[config.mk]
export PLATFORM = asap7
export DESIGN_NAME = ps2_keyboard_rx
export DESIGN_NICKNAME = d
export VERILOG_FILES = /design/src/rtl/ps2_keyboard_rx.sv
export SDC_FILE = /design/constraint.sdc
export NUM_CORES = 1
export LEC_CHECK = 0
export ABC_CLOCK_PERIOD_IN_PS = 340
export BUFFER_PORTS_ARGS = -buffer_cell BUFx2_ASAP7_75t_R
export CAP_MARGIN = 20
export CORE_MARGIN = 1
export CORE_UTILIZATION = 40
export CORNER = BC
export CTS_BUF_LIST = BUFx8_ASAP7_75t_R
export CTS_CLUSTER_SIZE = 25
export DETAILED_ROUTE_END_ITERATION = 16
export PLACE_DENSITY_LB_ADDON = 0.1
export SLEW_MARGIN = 20
export SYNTH_ARGS = -nofsm -noshare
export SYNTH_HDL_FRONTEND = slang
export SYNTH_SLANG_ARGS = --single-unit
[constraint.sdc]
# times in ps, capacitances in fF
create_clock -name i_clk -period 340 [get_ports i_clk]
set_clock_uncertainty 20 [all_clocks]
set_input_delay 17 -clock i_clk [delete_from_list [all_inputs] [get_ports i_clk]]
set_output_delay 17 -clock i_clk [all_outputs]
set_load 1 [all_outputs]
[src/rtl/ps2_keyboard_rx.sv]
// PS/2 device-to-host receiver.
// Synchronises and deglitches the raw PS/2 clock and data lines, deframes
// 11-bit frames (start, 8 data bits LSB-first, odd parity, stop) and reports
// the last good byte together with a count of falling edges since the bus
// last went idle.
//
// Output protocol (no handshake): o_keyValid and o_frameErr are single-cycle
// pulses that are never high together. o_keyData and o_keyDataCnt are levels
// that hold between events, so the consumer may sample them in any cycle.
module ps2_keyboard_rx #(
  parameter int FILTER_LEN     = 8,
  parameter int TIMEOUT_CYCLES = 20000
) (
  input  logic       i_clk,
  input  logic       i_rst,
  input  logic       i_ps2Clk,
  input  logic       i_ps2Data,
  output logic [7:0] o_keyData,
  output logic [7:0] o_keyDataCnt,
  output logic       o_keyValid,
  output logic       o_frameErr
);

  localparam int FW = (FILTER_LEN > 2) ? $clog2(FILTER_LEN) : 1;
  localparam int TW = $clog2(TIMEOUT_CYCLES + 1);

  typedef enum logic [1:0] {
    IDLE   = 2'd0,
    DATA   = 2'd1,
    PARITY = 2'd2,
    STOP   = 2'd3
  } state_t;

  // Index 0 carries the PS/2 clock, index 1 carries the PS/2 data line.
  logic [1:0]    sync1;
  logic [1:0]    sync2;
  logic [1:0]    filt;
  logic [FW-1:0] run [2];
  logic          clk_prev;

  state_t        state, next_state;
  logic [7:0]    shift, next_shift;
  logic [2:0]    idx, next_idx;
  logic          par, next_par;
  logic [TW-1:0] tmo, next_tmo;
  logic [7:0]    next_key;
  logic [7:0]    next_cnt;
  logic          next_valid;
  logic          next_err;

  logic          fall;
  logic          bit_in;
  logic          tmo_hit;

  // Two-flop synchronisers, run-length filters and filtered-clock history.
  always_ff @(posedge i_clk) begin
    if (i_rst) begin
      sync1    <= 2'b11;
      sync2    <= 2'b11;
      filt     <= 2'b11;
      run[0]   <= '0;
      run[1]   <= '0;
      clk_prev <= 1'b1;
    end else begin
      sync1    <= {i_ps2Data, i_ps2Clk};
      sync2    <= sync1;
      clk_prev <= filt[0];
      for (int i = 0; i < 2; i++) begin
        if (sync2[i] != filt[i]) begin
          // Flip only once FILTER_LEN consecutive samples disagree.
          if (run[i] == FW'(FILTER_LEN - 1)) begin
            filt[i] <= sync2[i];
            run[i]  <= '0;
          end else begin
            run[i] <= run[i] + 1'b1;
          end
        end else begin
          run[i] <= '0;
        end
      end
    end
  end

  // The data bit belongs to the same cycle as the filtered clock falling edge.
  assign fall    = clk_prev & ~filt[0];
  assign bit_in  = filt[1];
  // The timeout fires exactly once, on the step into saturation, and an edge
  // in the same cycle takes priority over it.
  assign tmo_hit = ~fall && (tmo == TW'(TIMEOUT_CYCLES - 1));

  // Frame state, shift register, timeout counter and output registers.
  always_ff @(posedge i_clk) begin
    if (i_rst) begin
      state        <= IDLE;
      shift        <= '0;
      idx          <= '0;
      par          <= 1'b0;
      tmo          <= '0;
      o_keyData    <= '0;
      o_keyDataCnt <= '0;
      o_keyValid   <= 1'b0;
      o_frameErr   <= 1'b0;
    end else begin
      state        <= next_state;
      shift        <= next_shift;
      idx          <= next_idx;
      par          <= next_par;
      tmo          <= next_tmo;
      o_keyData    <= next_key;
      o_keyDataCnt <= next_cnt;
      o_keyValid   <= next_valid;
      o_frameErr   <= next_err;
    end
  end

  // Deframing decisions, edge counting and idle timeout.
  always_comb begin
    next_state = state;
    next_shift = shift;
    next_idx   = idx;
    next_par   = par;
    next_tmo   = tmo;
    next_key   = o_keyData;
    next_cnt   = o_keyDataCnt;
    next_valid = 1'b0;
    next_err   = 1'b0;

    if (fall) begin
      next_tmo = '0;
      if (o_keyDataCnt != 8'hFF) begin
        next_cnt = o_keyDataCnt + 8'd1;
      end
      unique case (state)
        IDLE: begin
          if (!bit_in) begin
            next_state = DATA;
            next_idx   = '0;
          end else begin
            next_err = 1'b1;
          end
        end
        DATA: begin
          next_shift = {bit_in, shift[7:1]};
          next_idx   = idx + 3'd1;
          if (idx == 3'd7) begin
            next_state = PARITY;
          end
        end
        PARITY: begin
          next_par   = bit_in;
          next_state = STOP;
        end
        STOP: begin
          if (bit_in && (^{shift, par})) begin
            next_key   = shift;
            next_valid = 1'b1;
          end else begin
            next_err = 1'b1;
          end
          next_state = IDLE;
        end
        default: next_state = IDLE;
      endcase
    end else begin
      if (tmo != TW'(TIMEOUT_CYCLES)) begin
        next_tmo = tmo + 1'b1;
      end
      if (tmo_hit) begin
        next_cnt   = '0;
        next_state = IDLE;
        next_err   = (state != IDLE);
      end
    end
  end

endmodule
[asap7_excerpts/config.mk]
# Excerpt of asap7/config.mk
# The design's config.mk overrides what is set with ?=.
export DONT_USE_CELLS          = *x1p*_ASAP7* *xp*_ASAP7*
export DONT_USE_CELLS          += SDF* ICG*
export PLACE_DENSITY ?= 0.60
export MIN_ROUTING_LAYER       ?= M2
export MIN_CLK_ROUTING_LAYER   ?= M4
export MAX_ROUTING_LAYER       ?= M7
[asap7_excerpts/tech.lef]
# Excerpt of asap7/lef/asap7_tech_1x_201209.lef
LAYER M1
  TYPE ROUTING ;
  DIRECTION VERTICAL ;
  PITCH 0.036 ;
  WIDTH 0.018 ;
END M1
LAYER M2
  TYPE ROUTING ;
  DIRECTION HORIZONTAL ;
  WIDTH 0.018 ;
  PITCH 0.045 0.036 ;
END M2
LAYER M3
  TYPE ROUTING ;
  DIRECTION VERTICAL ;
  PITCH 0.036 ;
  WIDTH 0.018 ;
END M3
LAYER M4
  TYPE ROUTING ;
  DIRECTION HORIZONTAL ;
  PITCH 0.048 ;
  WIDTH 0.024 ;
END M4
LAYER M5
  TYPE ROUTING ;
  DIRECTION VERTICAL ;
  PITCH 0.048 ;
  WIDTH 0.024 ;
END M5
LAYER M6
  TYPE ROUTING ;
  DIRECTION HORIZONTAL ;
  PITCH 0.064 ;
  WIDTH 0.032 ;
END M6
LAYER M7
  TYPE ROUTING ;
  DIRECTION VERTICAL ;
  PITCH 0.064 ;
  WIDTH 0.032 ;
  TYPE ROUTING ;
  DIRECTION VERTICAL ;
END M7
# Excerpt of asap7/lef/asap7sc7p5t_28_R_1x_220121a.lef
SITE asap7sc7p5t
  CLASS CORE ;
  SIZE 0.054 BY 0.270 ;
END asap7sc7p5t
[asap7_excerpts/setRC.tcl]
# Excerpt of asap7/setRC.tcl
# kohm/um and fF/um, for estimates until the routed wires are extracted.
set_layer_rc -layer M2 -resistance 4.62311E-02 -capacitance 1.84542E-01
set_layer_rc -layer M3 -resistance 3.63251E-02 -capacitance 1.53955E-01
set_layer_rc -layer M4 -resistance 2.03083E-02 -capacitance 1.89434E-01
set_layer_rc -layer M5 -resistance 1.93005E-02 -capacitance 1.71593E-01
set_layer_rc -layer M6 -resistance 1.18619E-02 -capacitance 1.76146E-01
set_layer_rc -layer M7 -resistance 1.25311E-02 -capacitance 1.47030E-01
set_wire_rc -signal -resistance 3.23151E-02 -capacitance 1.73323E-01
set_wire_rc -clock -resistance 5.13971E-02 -capacitance 1.44549E-01
[asap7_excerpts/cells.lib]
/* An excerpt, not the whole library; the values are those that the flow read. Cells: for some kinds
   of gate, the type with the most total area after synthesis. Some cells of the worst setup path
   after synthesis are included. Some of that path's arcs have their delay table, in full. All files
   have the units and conditions of the first. Other cells, attributes and tables are omitted. */
/* asap7/lib/NLDM/asap7sc7p5t_INVBUF_RVT_FF_nldm_220122.lib.gz */
library (asap7sc7p5t_INVBUF_RVT_FF_nldm_211120) {
  delay_model : table_lookup;
  capacitive_load_unit (1,ff);
  leakage_power_unit : "1pW";
  time_unit : "1ps";
  voltage_unit : "1V";
  nom_temperature : 0;
  nom_voltage : 0.77;
  operating_conditions (PVT_0P77V_0C) {
    process : 1;
    temperature : 0;
    voltage : 0.77;
  }
  lu_table_template (delay_template_7x7_x1) {
    variable_1 : input_net_transition;
    variable_2 : total_output_net_capacitance;
  }
  cell (BUFx3_ASAP7_75t_R) {
    area : 0.08748;
    pin (Y) {
      direction : output;
      function : "A";
      max_capacitance : 92.16;
      timing () {
        related_pin : "A";
        timing_sense : positive_unate;
        timing_type : combinational;
        cell_fall (delay_template_7x7_x1) {
          index_1 ("5, 10, 20, 40, 80, 160, 320");
          index_2 ("1.44, 2.88, 5.76, 11.52, 23.04, 46.08, 92.16");
          values ( \
            "12.1753, 13.7857, 16.5021, 21.2998, 30.376, 48.2728, 83.9723", \
            "13.7892, 15.4008, 18.1104, 22.91, 31.9999, 49.9048, 85.5989", \
            "16.8735, 18.4813, 21.196, 26.0084, 35.091, 52.977, 88.6855", \
            "21.4569, 23.1935, 26.0286, 30.9357, 40.0614, 57.9568, 93.6266", \
            "27.9178, 29.7985, 32.795, 37.8172, 47.0131, 64.9496, 100.498", \
            "36.7644, 38.8452, 42.1467, 47.4446, 56.6964, 74.5096, 110.114", \
            "49.6091, 51.953, 55.6697, 61.3955, 71.0156, 88.8578, 124.479" \
          );
        }
      }
    }
    pin (A) {
      direction : input;
      capacitance : 0.693513;
    }
  }
  cell (INVx1_ASAP7_75t_R) {
    area : 0.04374;
    leakage_power () {
      value : 32.6162;
    }
    pin (Y) {
      direction : output;
      function : "!A";
      max_capacitance : 46.08;
    }
    pin (A) {
      direction : input;
      capacitance : 0.683716;
    }
  }
}
/* asap7/lib/NLDM/asap7sc7p5t_SIMPLE_RVT_FF_nldm_211120.lib.gz */
library (asap7sc7p5t_SIMPLE_RVT_FF_nldm_250407) {
  lu_table_template (delay_template_7x7) {
    variable_1 : input_net_transition;
    variable_2 : total_output_net_capacitance;
  }
  cell (AND2x4_ASAP7_75t_R) {
    area : 0.1458;
    pin (Y) {
      direction : output;
      function : "(A * B)";
      max_capacitance : 184.32;
      timing () {
        related_pin : "B";
        timing_sense : positive_unate;
        timing_type : combinational;
        cell_rise (delay_template_7x7) {
          index_1 ("5, 10, 20, 40, 80, 160, 320");
          index_2 ("2.88, 5.76, 11.52, 23.04, 46.08, 92.16, 184.32");
          values ( \
            "14.0492, 16.5452, 20.8609, 28.7808, 44.1583, 74.7182, 135.736", \
            "15.5063, 17.9984, 22.314, 30.2444, 45.6274, 76.1916, 137.231", \
            "18.0845, 20.5913, 24.9055, 32.8447, 48.2361, 78.8027, 139.829", \
            "21.4356, 23.9774, 28.3677, 36.4382, 51.8432, 82.4045, 143.436", \
            "25.8018, 28.368, 32.7724, 40.7737, 56.2754, 86.9663, 148", \
            "31.0228, 33.8, 38.2879, 46.2863, 61.7711, 92.3017, 153.415", \
            "36.722, 39.8837, 44.7788, 52.8986, 68.2832, 98.8478, 159.849" \
          );
        }
      }
    }
    pin (A) {
      direction : input;
      capacitance : 1.12829;
    }
    pin (B) {
      direction : input;
      capacitance : 1.0873;
    }
  }
  cell (AND3x1_ASAP7_75t_R) {
    area : 0.08748;
    cell_leakage_power : 64.4823;
    leakage_power () {
      value : 64.4823;
    }
    pin (Y) {
      direction : output;
      function : "(A * B * C)";
      max_capacitance : 46.08;
    }
    pin (A) {
      direction : input;
      capacitance : 0.653322;
    }
    pin (B) {
      direction : input;
      capacitance : 0.612447;
    }
    pin (C) {
      direction : input;
      capacitance : 0.645417;
    }
  }
  cell (NAND2x1_ASAP7_75t_R) {
    area : 0.08748;
    cell_leakage_power : 73.0228;
    leakage_power () {
      value : 73.0228;
    }
    pin (Y) {
      direction : output;
      function : "(!A) + (!B)";
      max_capacitance : 46.08;
    }
    pin (A) {
      direction : input;
      capacitance : 1.07898;
    }
    pin (B) {
      direction : input;
      capacitance : 1.08055;
    }
  }
}
/* asap7/lib/NLDM/asap7sc7p5t_SEQ_RVT_FF_nldm_220123.lib */
library (asap7sc7p5t_SEQ_RVT_FF_nldm_220123) {
  lu_table_template (delay_template_7x7) {
    variable_1 : input_net_transition;
    variable_2 : total_output_net_capacitance;
  }
  cell (DFFHQNx1_ASAP7_75t_R) {
    area : 0.2916;
    leakage_power () {
      value : 150.698;
    }
    pin (QN) {
      direction : output;
      function : "IQN";
      max_capacitance : 46.08;
      timing () {
        related_pin : "CLK";
        timing_sense : non_unate;
        timing_type : rising_edge;
        cell_fall (delay_template_7x7) {
          index_1 ("5, 10, 20, 40, 80, 160, 320");
          index_2 ("0.72, 1.44, 2.88, 5.76, 11.52, 23.04, 46.08");
          values ( \
            "32.221, 35.789, 41.5655, 50.4255, 65.2031, 92.4605, 145.878", \
            "33.746, 37.3171, 43.095, 51.954, 66.7169, 93.9906, 147.409", \
            "36.461, 40.0331, 45.8049, 54.6668, 69.46, 96.7046, 150.123", \
            "40.3932, 43.9543, 49.7248, 58.5865, 73.3693, 100.627, 154.045", \
            "45.564, 49.1282, 54.8955, 63.7651, 78.5317, 105.809, 159.231", \
            "52.3004, 55.8437, 61.6145, 70.4879, 85.2735, 112.537, 165.966", \
            "60.604, 64.1543, 69.9242, 78.7897, 93.5819, 120.861, 174.31" \
          );
        }
      }
    }
    pin (CLK) {
      direction : input;
      capacitance : 0.52201;
    }
    pin (D) {
      direction : input;
      capacitance : 0.62135;
    }
    ff (IQN,IQNN) {
      clocked_on : "CLK";
      next_state : "!D";
    }
  }
}
* After elaboration in Yosys (flattened, before gate mapping)
Memories as Yosys holds them, arrays and structs flattened. Cells that the tools add are included.
Cells by class: multiplexer cells 46, equality and inequality tests 15, reductions and logical operators 17, $add $sub $neg 5, bitwise operators 10
Operators with widths (count):
- $mux 1 | 29
- $mux 8 | 3
- $mux 3 | 7
- $add 15x1->15 const B | 1
- $eq 15x15->1 const B | 1
- $ne 15x15->1 const B | 1
- $reduce_and 2->1 | 5
- $add 3x1->3 const B | 3
- $eq 3x3->1 const B | 3
- $reduce_and 3->1 | 3
- $reduce_xor 9->1 | 1
- $add 8x1->8 const B | 1
- $mux 2 | 4
- $ne 8x8->1 const B | 1
- $pmux 2 s4 | 1
- $ne 3x3->1 const B | 2
- $or 1x1->1 | 6
- $pmux 3 s2 | 1
- $reduce_bool 2->1 | 3
- $eq 2x2->1 const B | 2
- $not 1->1 | 3
- $reduce_or 3->1 | 1
- $eq 2x1->1 const B | 1
- $logic_and 1x1->1 | 2
- other kinds (7) | 8
Storage, ports and cells: input port bits 4, output and inout bits 18, bits in writable memories 6, logic and storage cells 108, bits in registers 54, memories kept 1
Memory list:
- run | depth 2, width 3, rd ports 2, clocked after memory_dff 0, wr ports 2, line 38 | logic [FW-1:0] run [2];

* Depth between registers and ports, before layout
depth in word-level cells 8, mapped depth 7, mapped depth without buffers 6

* Worst setup path before layout
Ideal clock, no wire load.
path kind flip-flop to flip-flop, start register tmo[1], end register tmo[14], setup time 14.9 ps, cell stages (with the launch flop) 8, path buffers 1, slack 83.2 ps, period minus slack after synthesis 256.8 ps, arrival time 221.9 ps, data required time 305.1 ps, cells stage by stage DFFHQNx1 OR5x2 OR5x1 BUFx3 OR4x2 NOR2x2 XNOR2x1 AND2x4
Between the ends: longest elaborated chain between the ends 1, elaborated cells between the ends (all ways) 2, classes of those cells add/sub (1); eq/ne (1)
Ends and longest elaborated chain:
- start: declaration | line 45 | logic [TW-1:0] tmo, next_tmo;
- start signal: assignment | line 108 | tmo <= next_tmo;
- $add 15x1->15 or $ne 15x15->1 (tied branches) | line 166, 165
Parallel ways exist; a longest one is shown, timed or not. A chain may end at the register's enable or synchronous reset.

* Worst setup path in the final report
Ends and elaborated chain as after synthesis.

* Cells and area after synthesis, for the excerpt's cell types
Instances and area:
- DFFHQNx1 | count 60, area 17.496 um^2
- NAND2x1 | count 29, area 2.537 um^2
- AND3x1 | count 26, area 2.274 um^2
- INVx1 | count 34, area 1.487 um^2
- AND2x4 | count 1, area 0.146 um^2
- BUFx3 | count 1, area 0.087 um^2
- other types (28) | count 140, area 15.761 um^2
- total | count 291, area 39.789 um^2

* Cell delays on the worst setup path before layout
Ideal clock, no wire load.
Launch: path kind flip-flop to flip-flop, launch clock arrival 0.0 ps
Arcs:
- DFFHQNx1 | pins CLK->QN, edge in and out rise->fall, input slew 0.0 ps, fanout 5, output load 3.86 fF, arc delay 43.0 ps, output arrival 43.0 ps
- OR5x2 | pins B->Y, edge in and out fall->fall, input slew 29.3 ps, fanout 6, output load 4.50 fF, arc delay 46.7 ps, output arrival 89.8 ps
- OR5x1 | pins D->Y, edge in and out fall->fall, input slew 22.3 ps, fanout 1, output load 0.69 fF, arc delay 33.8 ps, output arrival 123.6 ps
- BUFx3 | pins A->Y, edge in and out fall->fall, input slew 11.3 ps, fanout 6, output load 5.12 fF, arc delay 17.9 ps, output arrival 141.5 ps
- OR4x2 | pins D->Y, edge in and out fall->fall, input slew 11.8 ps, fanout 3, output load 3.91 fF, arc delay 37.8 ps, output arrival 179.4 ps
- NOR2x2 | pins B->Y, edge in and out fall->rise, input slew 18.7 ps, fanout 2, output load 2.31 fF, arc delay 10.7 ps, output arrival 190.0 ps
- XNOR2x1 | pins B->Y, edge in and out rise->rise, input slew 13.8 ps, fanout 1, output load 1.09 fF, arc delay 16.6 ps, output arrival 206.7 ps
- AND2x4 | pins B->Y, edge in and out rise->rise, input slew 16.5 ps, fanout 1, output load 0.62 fF, arc delay 15.2 ps, output arrival 221.9 ps
At the end point: arrival time 221.9 ps, data required time 305.1 ps, slack 83.2 ps

==> metrics <==
WHS=5.669 ps; first-pass GRT wire length=1010 µm; Root Buffer Master=BUFx8; global route overflow=0; I/O pin total=22; outcome=finished clean; most common cell in the netlist=DFFHQNx1; vias in the first global route=2,253; worst skew pair latency=39 ps; CTS tree=done; # DRC=0; row count=36; CTS H-tree depth=3; P&R area growth vs syn=13.89%; Crit. End Element=flop; Pleak=28.56 nW; Final setup violation count=0; top cells by count, synth=60 x DFFHQNx1, 34 x INVx1, 29 x NAND2x1; Fmax achieved=3833 MHz; Initial Utilization=41.20%; area leader, netlist=DFFHQNx1; final period utilization=76.73%; Largest stage delay, worst path=51 ps; WL final=593 µm; min Tclk post-route=260.9 ps; Critical Path AT=272 ps; Unique masters post-synth=34; Tightest Pin Transition=85.98 ps; Die Y=11.97 µm; post-synthesis sequential area ratio=43.97%; diodes inserted=0; CP startpoint kind=flop; setup_tns=0 ps; post-synth top area share=43.97%; Synth Instances=291; post-CTS setup buffers=0; die width=11.97 µm; worst-path cell chain=OR5x2 > OR5x1 > OR4x2 > NOR2x2 > XNOR2x1 > AND2x4; Detail Route Antenna Nets=0; cts hold-fix bufs=7; core area=96.58 µm²; FF+latch area=17.50 µm²; Mapped Area=39.79 µm²; Yosys warnings=1; port bufs=21; via density per instance=6.089; Crit Path Category=flop to flop; gpl congestion=0.5053; FFs w/ async S/R, synth=0%; slowest stage cell, crit path=OR5x1; Max-Cap Viols=0; largest net degree at the start of global routing=23; total track usage=5.210%; placed cell area=42.54 µm²; post-cts sizing count=0; WP buf/inv=0; post-detailed-route wirelength per cell=1.505 µm; initial drt markers=54; Die ar.=143.4 µm²; top cells by area, synth=DFFHQNx1 44%, NAND2x1 6.4%, AND3x1 5.7%, INVx1 3.7%, XNOR2x2 3.6%; fin area=45.31 µm²; Yosys reg bits=60; CP Max Fanout=6; Max Root-Sink Buffers=2; Via Count=2,399; Worst-path clk slew=11 ps; share of cells above drive strength 1=30.75%; Final nets=322; Synth Net Count=295; DR pass1 iterations=2; type of the most critical hold path=input port to flop; Required @ worst endpoint=351 ps; IR Drop Worst-Case VDD=4.044 mV; Final Slew Violations=0; Avg Cell Area, Syn=0.1367 µm²; Top FF cell, synth=DFFHQNx1; Power Density=12,050 mW/mm²; total CTS buffers=9; # fillers=502; RSZ-0062 raised after global routing=no; Detailed Place HPWL=418.3 µm; CP delay by family, top=simple AND/OR/NAND/NOR gates; clock sink count=60; area of the multi-input gates=19.84 µm²; Rel. slew slack=73.13%; final hold violations=0
[stage by stage]
stage / total power (W) / instances / utilization [%] / worst slack (ps)
floorplan: 0.0002910 / 291 / - / 83.21
global placement: 0.0002927 / 372 / 44.05 / 77.63
detailed placement: 0.0002927 / 372 / 44.05 / 75.08
CTS: 0.0005500 / 394 / 46.92 / 79.13
global route: 0.0005593 / 394 / 46.92 / 75.11
finish: 0.0005458 / 394 / 46.92 / 79.13
[cells in the final DEF (no fill, tap or decap), drive strengths merged, types with 9 or more instances in the layout]
cell,instances
DFFHQN,60
BUF,41
INV,37
NAND2,29
AND3,26
OR3,18
AND2,12
XNOR2,11
OA211,10
NOR2,10
AND4,9
[state kept, by name (all words and copies together), names as in the netlist]
signal,cells
clk_prev,1
filt,2
idx,3
o_frameErr,1
o_keyData,8
o_keyDataCnt,8
o_keyValid,1
par,1
run,6
shift,8
state,2
sync1,2
sync2,2
tmo,15
[worst min-delay path, delay by kind of cell]
family	cells	cell delay [ps]
compound gates	1	11
buf+inv	2	42
[layout make-up]
| class | count | share of cell area, % |
|---|---|---|
| multi-input cells | 184 | 43.79 |
| flip-flops and latches | 60 | 38.61 |
| repair buffers | 29 | 4.698 |
| clock buffers | 12 | 4.633 |
| well taps | 72 | 4.633 |
| inverters | 34 | 3.282 |
| clock inverters | 3 | 0.3539 |
[logic make-up (layout without fill, tap and decap cells)]
family / count (synthesis) / count (layout) / synth area share, %
xor gates and xnor gates: 17 / 17 / 6.926
buffers and inverters: 47 / 78 / 6.156
AOI/OAI and AO/OA: 46 / 46 / 14.11
DFF: 60 / 60 / 43.97
and+or+nand+nor: 121 / 121 / 28.84
[routing by layer]
metal	vias to the layer above	global-route usage (%)	wire length (µm)
M3	74	9.117	263
M2	1278	13.02	294
M7	-	0	0
M1	1034	-	-
M6	0	0	0
M5	0	1.467	9
M4	13	2.020	25
[worst paths after layout]
kind	startpoint	to	slack, ps	cells after the start
min	i_rst	idx[1]	6	3
max	tmo[1]	tmo[14]	79	6
min reg2reg	sync1[0]	sync2[0]	11	1
max reg2reg	tmo[1]	tmo[14]	79	6
[power breakdown]
group	leakage (nW)	total, W	internal [W]	switching (W)
sequential	9.64	0.000272	0.000269	0.00000252
combinational	17.0	0.0000145	0.00000700	0.00000752
clock	1.91	0.000259	0.000161	0.0000982
total	28.6	0.000546	0.000438	0.000108
No activity file was read; power rests on OpenSTA's default activity.
